--- config.mk ---
export PLATFORM = asap7
export DESIGN_NAME = byte_frame_serializer_flat
export DESIGN_NICKNAME = d
export VERILOG_FILES = /design/src/rtl/byte_frame_serializer_if.sv /design/src/rtl/byte_frame_serializer.sv /design/src/flat_wrapper.sv
export SDC_FILE = /design/constraint.sdc
export NUM_CORES = 1
export LEC_CHECK = 0
export CORE_AREA = 1 1 7.1 9.6
export CORNER = WC
export CTS_BUF_LIST = BUFx8_ASAP7_75t_R BUFx16f_ASAP7_75t_R
export DETAILED_ROUTE_END_ITERATION = 12
export DIE_AREA = 0 0 8.1 10.6
export DONT_BUFFER_PORTS = 1
export HOLD_SLACK_MARGIN = 12.0
export PLACE_DENSITY = 0.84
export SYNTH_ARGS = -nofsm -noshare
export SYNTH_HDL_FRONTEND = slang
export SYNTH_SLANG_ARGS = --single-unit
--- constraint.sdc ---
# times in ps, capacitances in fF
create_clock -name clk -period 514 [get_ports clk]
set_input_delay 51.4 -clock clk [delete_from_list [all_inputs] [get_ports clk]]
set_output_delay 51.4 -clock clk [all_outputs]
set_load 3 [all_outputs]
--- src/rtl/byte_frame_serializer_if.sv ---
// Byte-stream input and 3-wire serial output bundle for byte_frame_serializer.
// master = byte source / bus observer side, slave = serializer side.
interface byte_frame_serializer_if;
  logic [7:0] in_data;
  logic       in_valid;
  logic       in_frame_start;
  logic       in_ready;
  logic       ser_data;
  logic       ser_clk;
  logic       ser_latch;
  logic       frame_done;
  logic       resync;

  modport master (
    output in_data, in_valid, in_frame_start,
    input  in_ready, ser_data, ser_clk, ser_latch, frame_done, resync
  );

  modport slave (
    input  in_data, in_valid, in_frame_start,
    output in_ready, ser_data, ser_clk, ser_latch, frame_done, resync
  );
endinterface

--- src/rtl/byte_frame_serializer.sv ---
// Frame-aligned byte serializer: 1-entry hold register feeding an MSB-first
// shifter that drives a data/clock/latch chain, latching after WORD_COUNT bytes.
module byte_frame_serializer #(
  parameter int WORD_COUNT   = 32,
  parameter int LATCH_CYCLES = 2
) (
  input logic               clk,
  input logic               rst_n,
  byte_frame_serializer_if.slave bus
);
  localparam int IW = $clog2(WORD_COUNT);
  localparam logic [IW-1:0] LAST_IDX = IW'(WORD_COUNT - 1);

  typedef enum logic [1:0] {WAIT_SYNC, SHIFT, IDLE, LATCH} state_t;

  state_t          state;
  logic            hold_valid, hold_tag;
  logic [7:0]      hold_data;
  logic [6:0]      shift_reg;
  logic [2:0]      bit_cnt;
  logic            phase;
  logic [IW-1:0]   idx;
  logic [3:0]      latch_cnt;
  logic            in_ready, ser_data, ser_clk, ser_latch, frame_done, resync;

  logic            byte_end, shifter_free, do_load, drop, accept;
  logic [IW-1:0]   load_idx;

  assign bus.in_ready   = in_ready;
  assign bus.ser_data   = ser_data;
  assign bus.ser_clk    = ser_clk;
  assign bus.ser_latch  = ser_latch;
  assign bus.frame_done = frame_done;
  assign bus.resync     = resync;

  // load_idx is the frame index the byte in the hold register would take if loaded now
  always_comb begin
    byte_end     = (state == SHIFT) && phase && (bit_cnt == 3'd0);
    accept       = bus.in_valid && in_ready;
    shifter_free = 1'b0;
    load_idx     = idx;
    case (state)
      WAIT_SYNC: begin shifter_free = 1'b1; load_idx = '0; end
      IDLE:      shifter_free = 1'b1;
      SHIFT:     begin shifter_free = byte_end && (idx != LAST_IDX); load_idx = idx + IW'(1); end
      LATCH:     begin shifter_free = (latch_cnt == 4'd0); load_idx = '0; end
      default:   ;
    endcase
    do_load = hold_valid && shifter_free && ((state != WAIT_SYNC) || hold_tag);
    drop    = hold_valid && (state == WAIT_SYNC) && !hold_tag;
  end

  always_ff @(posedge clk or negedge rst_n) begin
    if (!rst_n) begin
      state      <= WAIT_SYNC;
      hold_valid <= 1'b0;
      hold_tag   <= 1'b0;
      hold_data  <= '0;
      shift_reg  <= '0;
      bit_cnt    <= '0;
      phase      <= 1'b0;
      idx        <= '0;
      latch_cnt  <= '0;
      in_ready   <= 1'b1;
      ser_data   <= 1'b0;
      ser_clk    <= 1'b0;
      ser_latch  <= 1'b0;
      frame_done <= 1'b0;
      resync     <= 1'b0;
    end else begin
      frame_done <= 1'b0;
      resync     <= 1'b0;

      if (accept) begin
        hold_valid <= 1'b1;
        hold_data  <= bus.in_data;
        hold_tag   <= bus.in_frame_start;
      end else if (do_load || drop) begin
        hold_valid <= 1'b0;
      end
      in_ready <= !(accept || (hold_valid && !(do_load || drop)));

      if (do_load) begin
        state     <= SHIFT;
        shift_reg <= hold_data[6:0];
        ser_data  <= hold_data[7];
        bit_cnt   <= 3'd7;
        phase     <= 1'b0;
        ser_clk   <= 1'b0;
        ser_latch <= 1'b0;
        // a tag always restarts the frame; it is only unexpected off index 0
        idx       <= hold_tag ? '0 : load_idx;
        resync    <= hold_tag && (load_idx != '0);
      end else begin
        case (state)
          SHIFT: begin
            if (!phase) begin
              phase   <= 1'b1;
              ser_clk <= 1'b1;
            end else begin
              phase   <= 1'b0;
              ser_clk <= 1'b0;
              if (bit_cnt != 3'd0) begin
                bit_cnt   <= bit_cnt - 3'd1;
                ser_data  <= shift_reg[6];
                shift_reg <= {shift_reg[5:0], 1'b0};
              end else if (idx == LAST_IDX) begin
                state      <= LATCH;
                ser_latch  <= 1'b1;
                latch_cnt  <= 4'(LATCH_CYCLES - 1);
                frame_done <= (LATCH_CYCLES == 1);
              end else begin
                state <= IDLE;
                idx   <= idx + IW'(1);
              end
            end
          end
          LATCH: begin
            if (latch_cnt == 4'd0) begin
              ser_latch <= 1'b0;
              idx       <= '0;
              state     <= IDLE;
            end else begin
              latch_cnt  <= latch_cnt - 4'd1;
              frame_done <= (latch_cnt == 4'd1);
            end
          end
          default: ;
        endcase
      end
    end
  end
endmodule
--- src/flat_wrapper.sv ---
// flat-port wrapper written by rule: the top's interface ports become plain ports
module byte_frame_serializer_flat 
#(
  parameter int WORD_COUNT   = 32,
  parameter int LATCH_CYCLES = 2
)
  (clk, rst_n, bus_in_data, bus_in_valid, bus_in_frame_start, bus_in_ready, bus_ser_data, bus_ser_clk, bus_ser_latch, bus_frame_done, bus_resync);
  byte_frame_serializer_if bus_i ();
  input logic clk;
  input logic rst_n;
  input wire logic [$bits(bus_i.in_data)-1:0] bus_in_data;
  input wire logic [$bits(bus_i.in_valid)-1:0] bus_in_valid;
  input wire logic [$bits(bus_i.in_frame_start)-1:0] bus_in_frame_start;
  output wire logic [$bits(bus_i.in_ready)-1:0] bus_in_ready;
  output wire logic [$bits(bus_i.ser_data)-1:0] bus_ser_data;
  output wire logic [$bits(bus_i.ser_clk)-1:0] bus_ser_clk;
  output wire logic [$bits(bus_i.ser_latch)-1:0] bus_ser_latch;
  output wire logic [$bits(bus_i.frame_done)-1:0] bus_frame_done;
  output wire logic [$bits(bus_i.resync)-1:0] bus_resync;
  assign bus_i.in_data = bus_in_data;
  assign bus_i.in_valid = bus_in_valid;
  assign bus_i.in_frame_start = bus_in_frame_start;
  assign bus_in_ready = bus_i.in_ready;
  assign bus_ser_data = bus_i.ser_data;
  assign bus_ser_clk = bus_i.ser_clk;
  assign bus_ser_latch = bus_i.ser_latch;
  assign bus_frame_done = bus_i.frame_done;
  assign bus_resync = bus_i.resync;
  byte_frame_serializer #(.WORD_COUNT(WORD_COUNT), .LATCH_CYCLES(LATCH_CYCLES)) u_core (.clk(clk), .rst_n(rst_n), .bus(bus_i));
endmodule
==> impl_metrics.ini, run 1 <==
[sta]
finalSetupViolCount = 0
tightest_slew_ps = 240
min_period_ps = 464
finalCritPeriodShare_pct = 90.3
drv_slew = 0
final_hold_viol_count = 0
timing.fmax_mhz = 2150
rsz0062_at_grt = false
skew_ps = 3.69
slew_headroom_pct = 25.1
setup-tns-final_ps = 0

[die]
num_io_pins = 18
core_um2 = 50.6
die_w_um = 8.10
dieArea_um2 = 85.9
die_h_um = 10.6
num_rows = 31
initial_core_util_pct = 60.9

[power_and_ir_drop]
p_leak_nw = 312
power.density_mw_per_mm2 = 10500
vdd_ir_drop_max_mv = 2.00
p_total_mw = 0.375

[cts]
cts-root-buf = BUFx8
clkLatencyLatePin_ps = 68
htree_levels = 2
clockBufferDepth = 2
path_clk_slew_ps = 24
cts_setup_buffers = 0
clock-sinks = 37
cts_buffers = 5
tritoncts = done

[detailed_routing]
routed_via_density = 6.49
vias = 2143
wl_per_cell_um = 1.75
antenna_left = 0
dr.pass1.iters = 4
routed_wl_um = 577
drc_errors = 0
drt_iter0_markers = 77

[logic_synthesis]
synthCells = 214
synth_most_common_cell = DFFASRHQNx1
syn_avg_cell_area_um2 = 0.144
synth-seq-cells = 37
synth_top_area_share_pct = 45.5
synth_cell_types = 31
yosysSeqAreaShare_pct = 45.5
synth_ff_type = DFFASRHQNx1
synth-async-reset-ratio_pct = 100
ys_top_cells_by_count = DFFASRHQNx1, INVx1, AO21x1
yosysWarnings = 1
ys_top_cells_by_area = DFFASRHQNx1, AO21x1, AO221x1
synth_area_um2 = 30.8
synth_top_area_cell = DFFASRHQNx1

[layout]
drive_gt1_share_pct = 24.6
antenna_cells = 0
area_delta_synth_final_pct = 16.5
nNetsFinal = 279
largest_reg_flops = 8

[place]
gp_congestion = 0.521
place_hpwl_um = 423
portBuffers = 0

[worst_hold_path]
min_path_cells = 2
min_to = u_core.hold_data[3]$_DFFE_PN0P_
hp-class = in2reg
hp-start = bus_in_data[3]

[setup_path]
crit_path_end_kind = flip-flop
r2r_end = u_core.shift_reg[5]$_DFFE_PN0P_
r2r_cells = 5
path_class = reg2reg
cp.required_ps = 552
regToRegStartpoint = u_core.state[0]$_DFFE_PN0P_
r2r_slack_ps = 50
crit_arrival_ps = 502
cp_max_fo = 11
cp-start-kind = flip-flop

[global_route]
grt_pass1_vias = 2005
grt.overflow.total = 0
grt_pass1_wl_um = 936
grt_max_degree = 38
grt_util_all_layers_pct = 8.71

[run]
cap_violations = 0

[status]
outcome = finished clean
power breakdown:
part           switching (mW)  total [mW]  internal [mW]  leakage, nW
sequential             0.0192       0.122          0.102         85.3
clock                  0.0224      0.0543         0.0318         21.2
combinational           0.115       0.199         0.0842          205
layout by cell type (no fill, tap or decap), types with 3 or more instances in the layout:
| cell | netlist | routed |
|---|---|---|
| AOI21x1 | 4 | 4 |
| DFFASRHQNx1 | 37 | 37 |
| OR3x1 | 5 | 5 |
| OAI22x1 | 3 | 3 |
| BUFx2 | 6 | 21 |
| OR4x1 | 4 | 4 |
| TIEHIx1 | 1 | 37 |
| BUFx8 | 0 | 6 |
| NOR2x1 | 11 | 11 |
| OAI21x1 | 10 | 10 |
| INVx1 | 25 | 26 |
| OA21x2 | 12 | 12 |
| AO21x1 | 20 | 20 |
| OR2x2 | 6 | 6 |
| OA211x2 | 3 | 3 |
| AO221x1 | 9 | 9 |
| AND3x1 | 11 | 11 |
| NAND2x1 | 9 | 9 |
| AND2x2 | 12 | 12 |
| AND4x1 | 6 | 6 |
layout make-up:
cell class	instances	area [um^2]
tie	37	1.62
clock inverter	2	0.117
timing repair buffer	21	1.53
clock buffer	6	1.05
multi-input combinational	140	14.7
tap	62	1.81
sequential	37	14.0
inverter	25	1.09
fill	241	14.7
worst max path at each step:
stage | from | to | slack (ps) | cells past startpoint
after floorplan | u_core.idx[2]$_DFFE_PN0P_ | u_core.bus.ser_latch$_DFFE_PN0P_ | 95 | 7
after global placement | u_core.state[0]$_DFFE_PN0P_ | u_core.bus.ser_data$_DFFE_PN0P_ | 64 | 5
after detailed placement | u_core.state[0]$_DFFE_PN0P_ | u_core.shift_reg[5]$_DFFE_PN0P_ | 55 | 5
after CTS | u_core.state[0]$_DFFE_PN0P_ | u_core.shift_reg[5]$_DFFE_PN0P_ | 53 | 5
after global routing | u_core.state[0]$_DFFE_PN0P_ | u_core.shift_reg[4]$_DFFE_PN0P_ | 35 | 5
final | u_core.state[0]$_DFFE_PN0P_ | u_core.shift_reg[5]$_DFFE_PN0P_ | 50 | 5
worst max-delay path: stages (launching register included):
cell         delay, ps
DFFASRHQNx1        113
OR2x2               67
OA21x2              49
OAI21x1             77
AND2x2              74
AO221x1             53
per-stage QoR:
step / util [%] / cell area (um^2) / instances / setup slack (ps) / hold slack [ps]
2_1_floorplan: - / 32.4 / 250 / 95.0 / 8.56
3_3_place_gp: 66.8 / 33.8 / 309 / 63.5 / 14.4
3_5_place_dp: 66.8 / 33.8 / 309 / 55.3 / 14.4
4_1_cts: 70.8 / 35.8 / 329 / 53.5 / 12.5
5_1_grt: 70.9 / 35.9 / 330 / 34.7 / 12.4
6_report: 70.9 / 35.9 / 330 / 49.7 / 12.8
repair_timing:
item | CTS | global route
hold endpoints to repair | 46 | 1
resized for setup | 0 | 0
hold buffers | 12 | 1
per-layer routing:
| metal | wire length, um | global-route usage [%] |
|---|---|---|
| M7 | 0 | 0 |
| M4 | 38 | 1.67 |
| M2 | 180 | 16.7 |
| M3 | 342 | 20.7 |
| M6 | 0 | 0 |
| M5 | 16 | 2.97 |
logic make-up after synthesis:
logic type,share of synthesized area [%]
compound gates,23.7
xor+xnor,1.04
buf+inv,6.76
flops,45.5
other cells,0.142
simple gates,22.8
(Power assumes the default switching activity.)
==> run 2, diff against run 1 <==
--- a/config.mk
+++ b/config.mk
@@ -5,11 +5,12 @@
 export SDC_FILE = /design/constraint.sdc
 export NUM_CORES = 1
 export LEC_CHECK = 0
-export CORE_AREA = 1 1 7.1 9.6
+export ABC_AREA = 1
+export CORE_AREA = 1 1 7.4 10.1
 export CORNER = WC
 export CTS_BUF_LIST = BUFx8_ASAP7_75t_R BUFx16f_ASAP7_75t_R
 export DETAILED_ROUTE_END_ITERATION = 12
-export DIE_AREA = 0 0 8.1 10.6
+export DIE_AREA = 0 0 8.4 11.1
 export DONT_BUFFER_PORTS = 1
 export HOLD_SLACK_MARGIN = 12.0
 export PLACE_DENSITY = 0.84
==> run 2 against run 1 <==
  * Non-clock buffer count increased by 6
  * Die area rose by 8.6%
  * Clock power down 1%
  * Sequential share of layout area fell by 4.3 points
  * Register-to-register slack worse by 19 ps
  * Global-route usage down 0.061 points
  * Core utilization rose by 0.14 points
  * Critical endpoint is now u_core.bus.ser_latch$_DFFE_PN0P_
==> impl_metrics.ini, run 2 <==
[status]
outcome = finished clean

[logic_synthesis]
synth_most_common_cell = DFFASRHQNx1
synth_top_area_cell = DFFASRHQNx1
synth_top_area_share_pct = 40.9
ys_top_cells_by_area = DFFASRHQNx1, NOR2x1, NAND2x1
syn_avg_cell_area_um2 = 0.138
synth_ff_type = DFFASRHQNx1
ys_top_cells_by_count = DFFASRHQNx1, NOR2x1, INVx1
synth-seq-cells = 37
synthCells = 248
yosysWarnings = 1
synth_area_um2 = 34.3
synth-async-reset-ratio_pct = 100
yosysSeqAreaShare_pct = 40.9
synth_cell_types = 31

[sta]
setup-tns-final_ps = 0
drv_slew = 0
skew_ps = 3.84
timing.fmax_mhz = 2070
finalCritPeriodShare_pct = 94.1
min_period_ps = 484
rsz0062_at_grt = false
finalSetupViolCount = 0
final_hold_viol_count = 0
slew_headroom_pct = 23.6
tightest_slew_ps = 244

[detailed_routing]
routed_via_density = 5.90
routed_wl_um = 604
drt_iter0_markers = 31
antenna_left = 0
wl_m3_um = 363
dr_wl_m4_um = 34
vias = 2252
dr.pass1.iters = 3
drc_errors = 0
wirelength_m2_um = 186
dr.max_layer_used = M5
wl_per_cell_um = 1.58

[cts]
path_clk_slew_ps = 24
clockBufferDepth = 2
clock-sinks = 37
cts_buffers = 5
cts-root-buf = BUFx8
clkLatencyLatePin_ps = 68
tritoncts = done
cts.repair.resized = 0
htree_levels = 2

[setup_path]
slowest_stage = DFFASRHQNx1
crit_top_cell = NOR2x2
cp.required_ps = 550
path_class = reg2reg
cp_max_fo = 9
slowest_delay_ps = 108
crit_path_end_kind = flip-flop
crit_arrival_ps = 520
cp-start-kind = flip-flop
crit_chain = NAND2x1, NOR2x2, AOI21x1, INVx3, OAI21x1, NOR2x2, BUFx6f, AOI211x1

[power_and_ir_drop]
vdd_ir_drop_max_mv = 2.44
power.density_mw_per_mm2 = 11900
p_leak_nw = 361

[layout]
mostFrequentLayoutCells = DFFASRHQNx1, TIEHIx1, NOR2x1, INVx1, NAND2x1
nNetsFinal = 327
fillers = 302
antenna_cells = 0
area_delta_synth_final_pct = 17.7
post-route-util_pct = 71.1
drive_gt1_share_pct = 19.6
largest_reg_flops = 8
final_cell_count_no_fill = 382

[die]
dieArea_um2 = 93.2
core_um2 = 56.8
die_w_um = 8.40
num_rows = 33
die_h_um = 11.1
initial_core_util_pct = 60.4
num_io_pins = 18

[global_route]
grt.overflow.total = 0
grt_pass1_wl_um = 1010
grt_util_all_layers_pct = 8.65
grt_max_degree = 38
grt_pass1_vias = 2232

[run]
cap_violations = 0

[place]
gp_congestion = 0.530
place_hpwl_um = 464
dp_cells = 357
portBuffers = 0

[worst_hold_path]
hp-class = in2reg
==> run 2: report_power, final <==
group	internal (mW)	total, mW	leakage, nW	switching (mW)
Clock	0.0282	0.0535	20.7	0.0252
Combinational	0.111	0.288	252	0.176
Sequential	0.113	0.138	87.8	0.0247
Total	0.252	0.479	361	0.226
==> run 2: worst paths after layout <==
check / from / end / slack, ps / cells past startpoint
min reg2reg: u_core.shift_reg[0]$_DFFE_PN0P_ / u_core.shift_reg[0]$_DFFE_PN0P_ / 85 / 1
min: bus_in_data[3] / u_core.hold_data[3]$_DFFE_PN0P_ / 14 / 2
max reg2reg: u_core.latch_cnt[0]$_DFFE_PN0P_ / u_core.bus.ser_latch$_DFFE_PN0P_ / 30 / 8
max: u_core.latch_cnt[0]$_DFFE_PN0P_ / u_core.bus.ser_latch$_DFFE_PN0P_ / 30 / 8
min in group asynchronous: rst_n / u_core.shift_reg[2]$_DFFE_PN0P_ / 32 / 1
max in group asynchronous: rst_n / u_core.bus.in_ready$_DFF_PN1_ / 374 / 1
==> run 2: cell type report <==
cell class / instances / area [um^2] / share of cell area, %
inverter: 38 / 1.85 / 4.59
multi-input combinational: 169 / 17.7 / 43.8
tie: 37 / 1.62 / 4.01
clock buffer: 5 / 0.875 / 2.17
sequential: 37 / 14.0 / 34.8
timing repair buffer: 27 / 2.11 / 5.24
tap: 66 / 1.92 / 4.77
clock inverter: 3 / 0.262 / 0.650
==> run 2: layer usage <==
| layer | GRT usage [%] | vias up |
|---|---|---|
| M3 | 21.0 | 81 |
| M1 | - | 892 |
| M7 | 0 | - |
| M6 | 0 | 0 |
| M2 | 16.1 | 1259 |
| M4 | 1.79 | 20 |
| M5 | 2.55 | 0 |
==> run 2: worst max-delay path, delay by kind of cell (launching register included) <==
kind / cells / cell delay (ps)
AO/OA/AOI/OAI: 3 / 120
buffers and inverters: 2 / 67
flip-flops: 1 / 108
AND/OR/NAND/NOR: 3 / 152
==> run 2: cell families (layout without fill, tap and decap cells) <==
| logic type | after synthesis | count (layout) | synth area share (%) |
|---|---|---|---|
| AND/OR/NAND/NOR | 110 | 110 | 32.4 |
| AO/OA/AOI/OAI | 56 | 56 | 17.8 |
| buffers and inverters | 41 | 73 | 7.36 |
| flip-flops | 37 | 37 | 40.9 |
| XOR/XNOR | 3 | 3 | 1.40 |
| other | 1 | 37 | 0.128 |
==> run 2: what timing repair did <==
| action | in CTS | in global routing |
|---|---|---|
| hold buffers | 11 | 0 |
| hold endpoints to repair | 46 | 0 |
| endpoints found under the setup margin | 0 | 5 |
| setup buffers | 0 | 6 |
==> run 2: stage by stage <==
step | worst slack [ps] | area [um^2] | power, mW | hold slack (ps)
after floorplan | -2.40 | 35.9 | 0.387 | 8.56
after global placement | 18.8 | 37.8 | 0.411 | 17.5
after detailed placement | 17.2 | 37.8 | 0.414 | 17.6
after CTS | 14.8 | 39.8 | 0.471 | 12.9
after global routing | 12.6 | 40.4 | 0.498 | 12.5
final | 30.3 | 40.4 | 0.479 | 13.7
==> run 3, diff against run 2 <==
--- a/config.mk
+++ b/config.mk
@@ -6,14 +6,14 @@
 export NUM_CORES = 1
 export LEC_CHECK = 0
 export ABC_AREA = 1
-export CORE_AREA = 1 1 7.4 10.1
+export CORE_AREA = 1 1 8.5 11.7
 export CORNER = WC
 export CTS_BUF_LIST = BUFx8_ASAP7_75t_R BUFx16f_ASAP7_75t_R
 export DETAILED_ROUTE_END_ITERATION = 12
-export DIE_AREA = 0 0 8.4 11.1
+export DIE_AREA = 0 0 9.5 12.7
 export DONT_BUFFER_PORTS = 1
 export HOLD_SLACK_MARGIN = 12.0
-export PLACE_DENSITY = 0.84
+export PLACE_DENSITY = 0.66
 export SYNTH_ARGS = -nofsm -noshare
 export SYNTH_HDL_FRONTEND = slang
 export SYNTH_SLANG_ARGS = --single-unit
==> run 3 against run 2 <==
  * Sequential share of layout area down 0.13 points
  * Global-route usage decreased by 1.8 points
  * Maximum frequency rose by 0.77%
  * Worst setup slack better by 3.7 ps
  * Total power decreased by 1.3%
  * Sequential cell count unchanged
  * Routed wire length rose by 1.2%
  * First-iteration DRC count increased by 68%
  * Via count rose by 0.58%
  * Final area is 0.36% higher
  * Largest power group unchanged
==> impl_metrics.ini, run 3 (synthesized netlist as in run 2, its figures left out) <==
[status]
outcome = finished clean

[sta]
drv_slew = 0
timing.final.ws_setup_ps = 34.0
holdWs_ps = 14.1
tightest_slew_ps = 241
slew_headroom_pct = 24.8
setup-tns-final_ps = 0
min_period_ps = 480
finalSetupViolCount = 0
finalCritPeriodShare_pct = 93.4
skew_ps = 3.02
timing.fmax_mhz = 2080
final_hold_viol_count = 0
rsz0062_at_grt = false

[layout]
final_cell_count_no_fill = 392
area_delta_synth_final_pct = 18.2
drive_gt1_share_pct = 19.1
post-route-util_pct = 51.6
final_area_um2 = 40.5
antenna_cells = 0
fillers = 429
largest_reg_flops = 8
mostFrequentLayoutCells = DFFASRHQNx1, TIEHIx1, NOR2x1, INVx1, NAND2x1
nNetsFinal = 325

[die]
dieArea_um2 = 121
num_rows = 39
initial_core_util_pct = 43.7
die_h_um = 12.7
core_um2 = 78.5
num_io_pins = 18
die_w_um = 9.50

[detailed_routing]
wl_per_cell_um = 1.56
drc_errors = 0
vias = 2265
routed_wl_um = 611
antenna_left = 0
routed_via_density = 5.78
dr.pass1.iters = 4
drt_iter0_markers = 52

[global_route]
grt.overflow.total = 0
grt_pass1_vias = 2257
grt_util_all_layers_pct = 6.81
grt_pass1_wl_um = 1030
grt_max_degree = 37

[place]
dpl-instance-area_um2 = 38.2
place_ws_ps = 33.6
portBuffers = 0
place_hpwl_um = 475
gp_congestion = 0.515
dp_cells = 369

[power_and_ir_drop]
power_frac_clock_pct = 11.4
power.density_mw_per_mm2 = 11700
p_leak_nw = 351
p_int_mw = 0.248
switchingPower_mw = 0.224
pwr-share-comb_pct = 59.0
power_frac_seq_pct = 29.6
p_total_mw = 0.473
swShare_pct = 47.4
vdd_ir_drop_max_mv = 2.67

[cts]
clockBufferDepth = 2
htree_levels = 2
clock-sinks = 37
tritoncts = done
cts_setup_buffers = 0
cts-root-buf = BUFx8
clkLatencyLatePin_ps = 68
cts_buffers = 5
path_clk_slew_ps = 24

[setup_path]
cp.required_ps = 577
r2r_slack_ps = 34
crit_arrival_ps = 543
regToRegStartpoint = u_core.state[1]$_DFFE_PN0P_
cp-start-kind = flip-flop
cp-startpoint = u_core.state[1]$_DFFE_PN0P_
path_class = reg2reg
r2r_cells = 7
cp_max_fo = 13
r2r_end = u_core.bit_cnt[0]$_DFFE_PN0P_
crit_path_end_kind = flip-flop
critPathCapture = u_core.bit_cnt[0]$_DFFE_PN0P_

[worst_hold_path]
min_path_cells = 2
hp-class = in2reg

[run]
cap_violations = 0
-- run 3: area by class of cell --
| class | instances | area [um^2] | share of cell area, % |
|---|---|---|---|
| multi-input cells | 169 | 17.7 | 43.7 |
| flip-flops and latches | 37 | 14.0 | 34.6 |
| well taps | 78 | 2.27 | 5.62 |
| repair buffers | 25 | 1.91 | 4.72 |
| inverters | 38 | 1.85 | 4.57 |
| tie cells | 37 | 1.62 | 4.00 |
| clock buffers | 5 | 0.875 | 2.16 |
| clock inverters | 3 | 0.262 | 0.648 |
-- run 3: power groups by stage --
stage / Combinational [mW] / Sequential [mW] / Clock, mW
6_report: 0.279 / 0.140 / 0.0538
5_1_grt: 0.295 / 0.142 / 0.0573
4_1_cts: 0.280 / 0.140 / 0.0551
3_5_place_dp: 0.276 / 0.141 / 0
3_3_place_gp: 0.274 / 0.141 / 0
2_1_floorplan: 0.250 / 0.138 / 0
-- run 3: worst max-delay path, stage by stage (launching register included) --
cell	delay [ps]
DFFASRHQNx1	150
NAND2x2	50
NOR2x2	41
NAND2x2	27
NOR2x2	20
OAI21x1	42
NOR2x2	71
OR3x2	71
-- run 3: per-layer routing --
metal  track usage [%]  vias to the layer above  share of wire, %  wire length, um
M1                   -                      888                 -                -
M2                12.9                     1277                33              204
M3                15.6                       79                57              351
M4                1.75                       21               5.2               32
M5                2.64                        0               3.6               22
M6                   0                        0                 0                0
M7                   0                        -                 0                0
-- run 3: worst min path at each step --
stage / to / startpoint
after floorplan: u_core.bus.in_ready$_DFF_PN1_ / rst_n
after global placement: u_core.bus.in_ready$_DFF_PN1_ / rst_n
after detailed placement: u_core.bus.in_ready$_DFF_PN1_ / rst_n
after CTS: u_core.hold_data[3]$_DFFE_PN0P_ / bus_in_data[3]
after global routing: u_core.hold_data[3]$_DFFE_PN0P_ / bus_in_data[3]
final: u_core.hold_data[3]$_DFFE_PN0P_ / bus_in_data[3]
-- run 3: repair_timing --
action | CTS | global route
endpoints found under the hold margin | 46 | 0
hold buffers | 15 | 0
setup endpoints to repair | 0 | 0
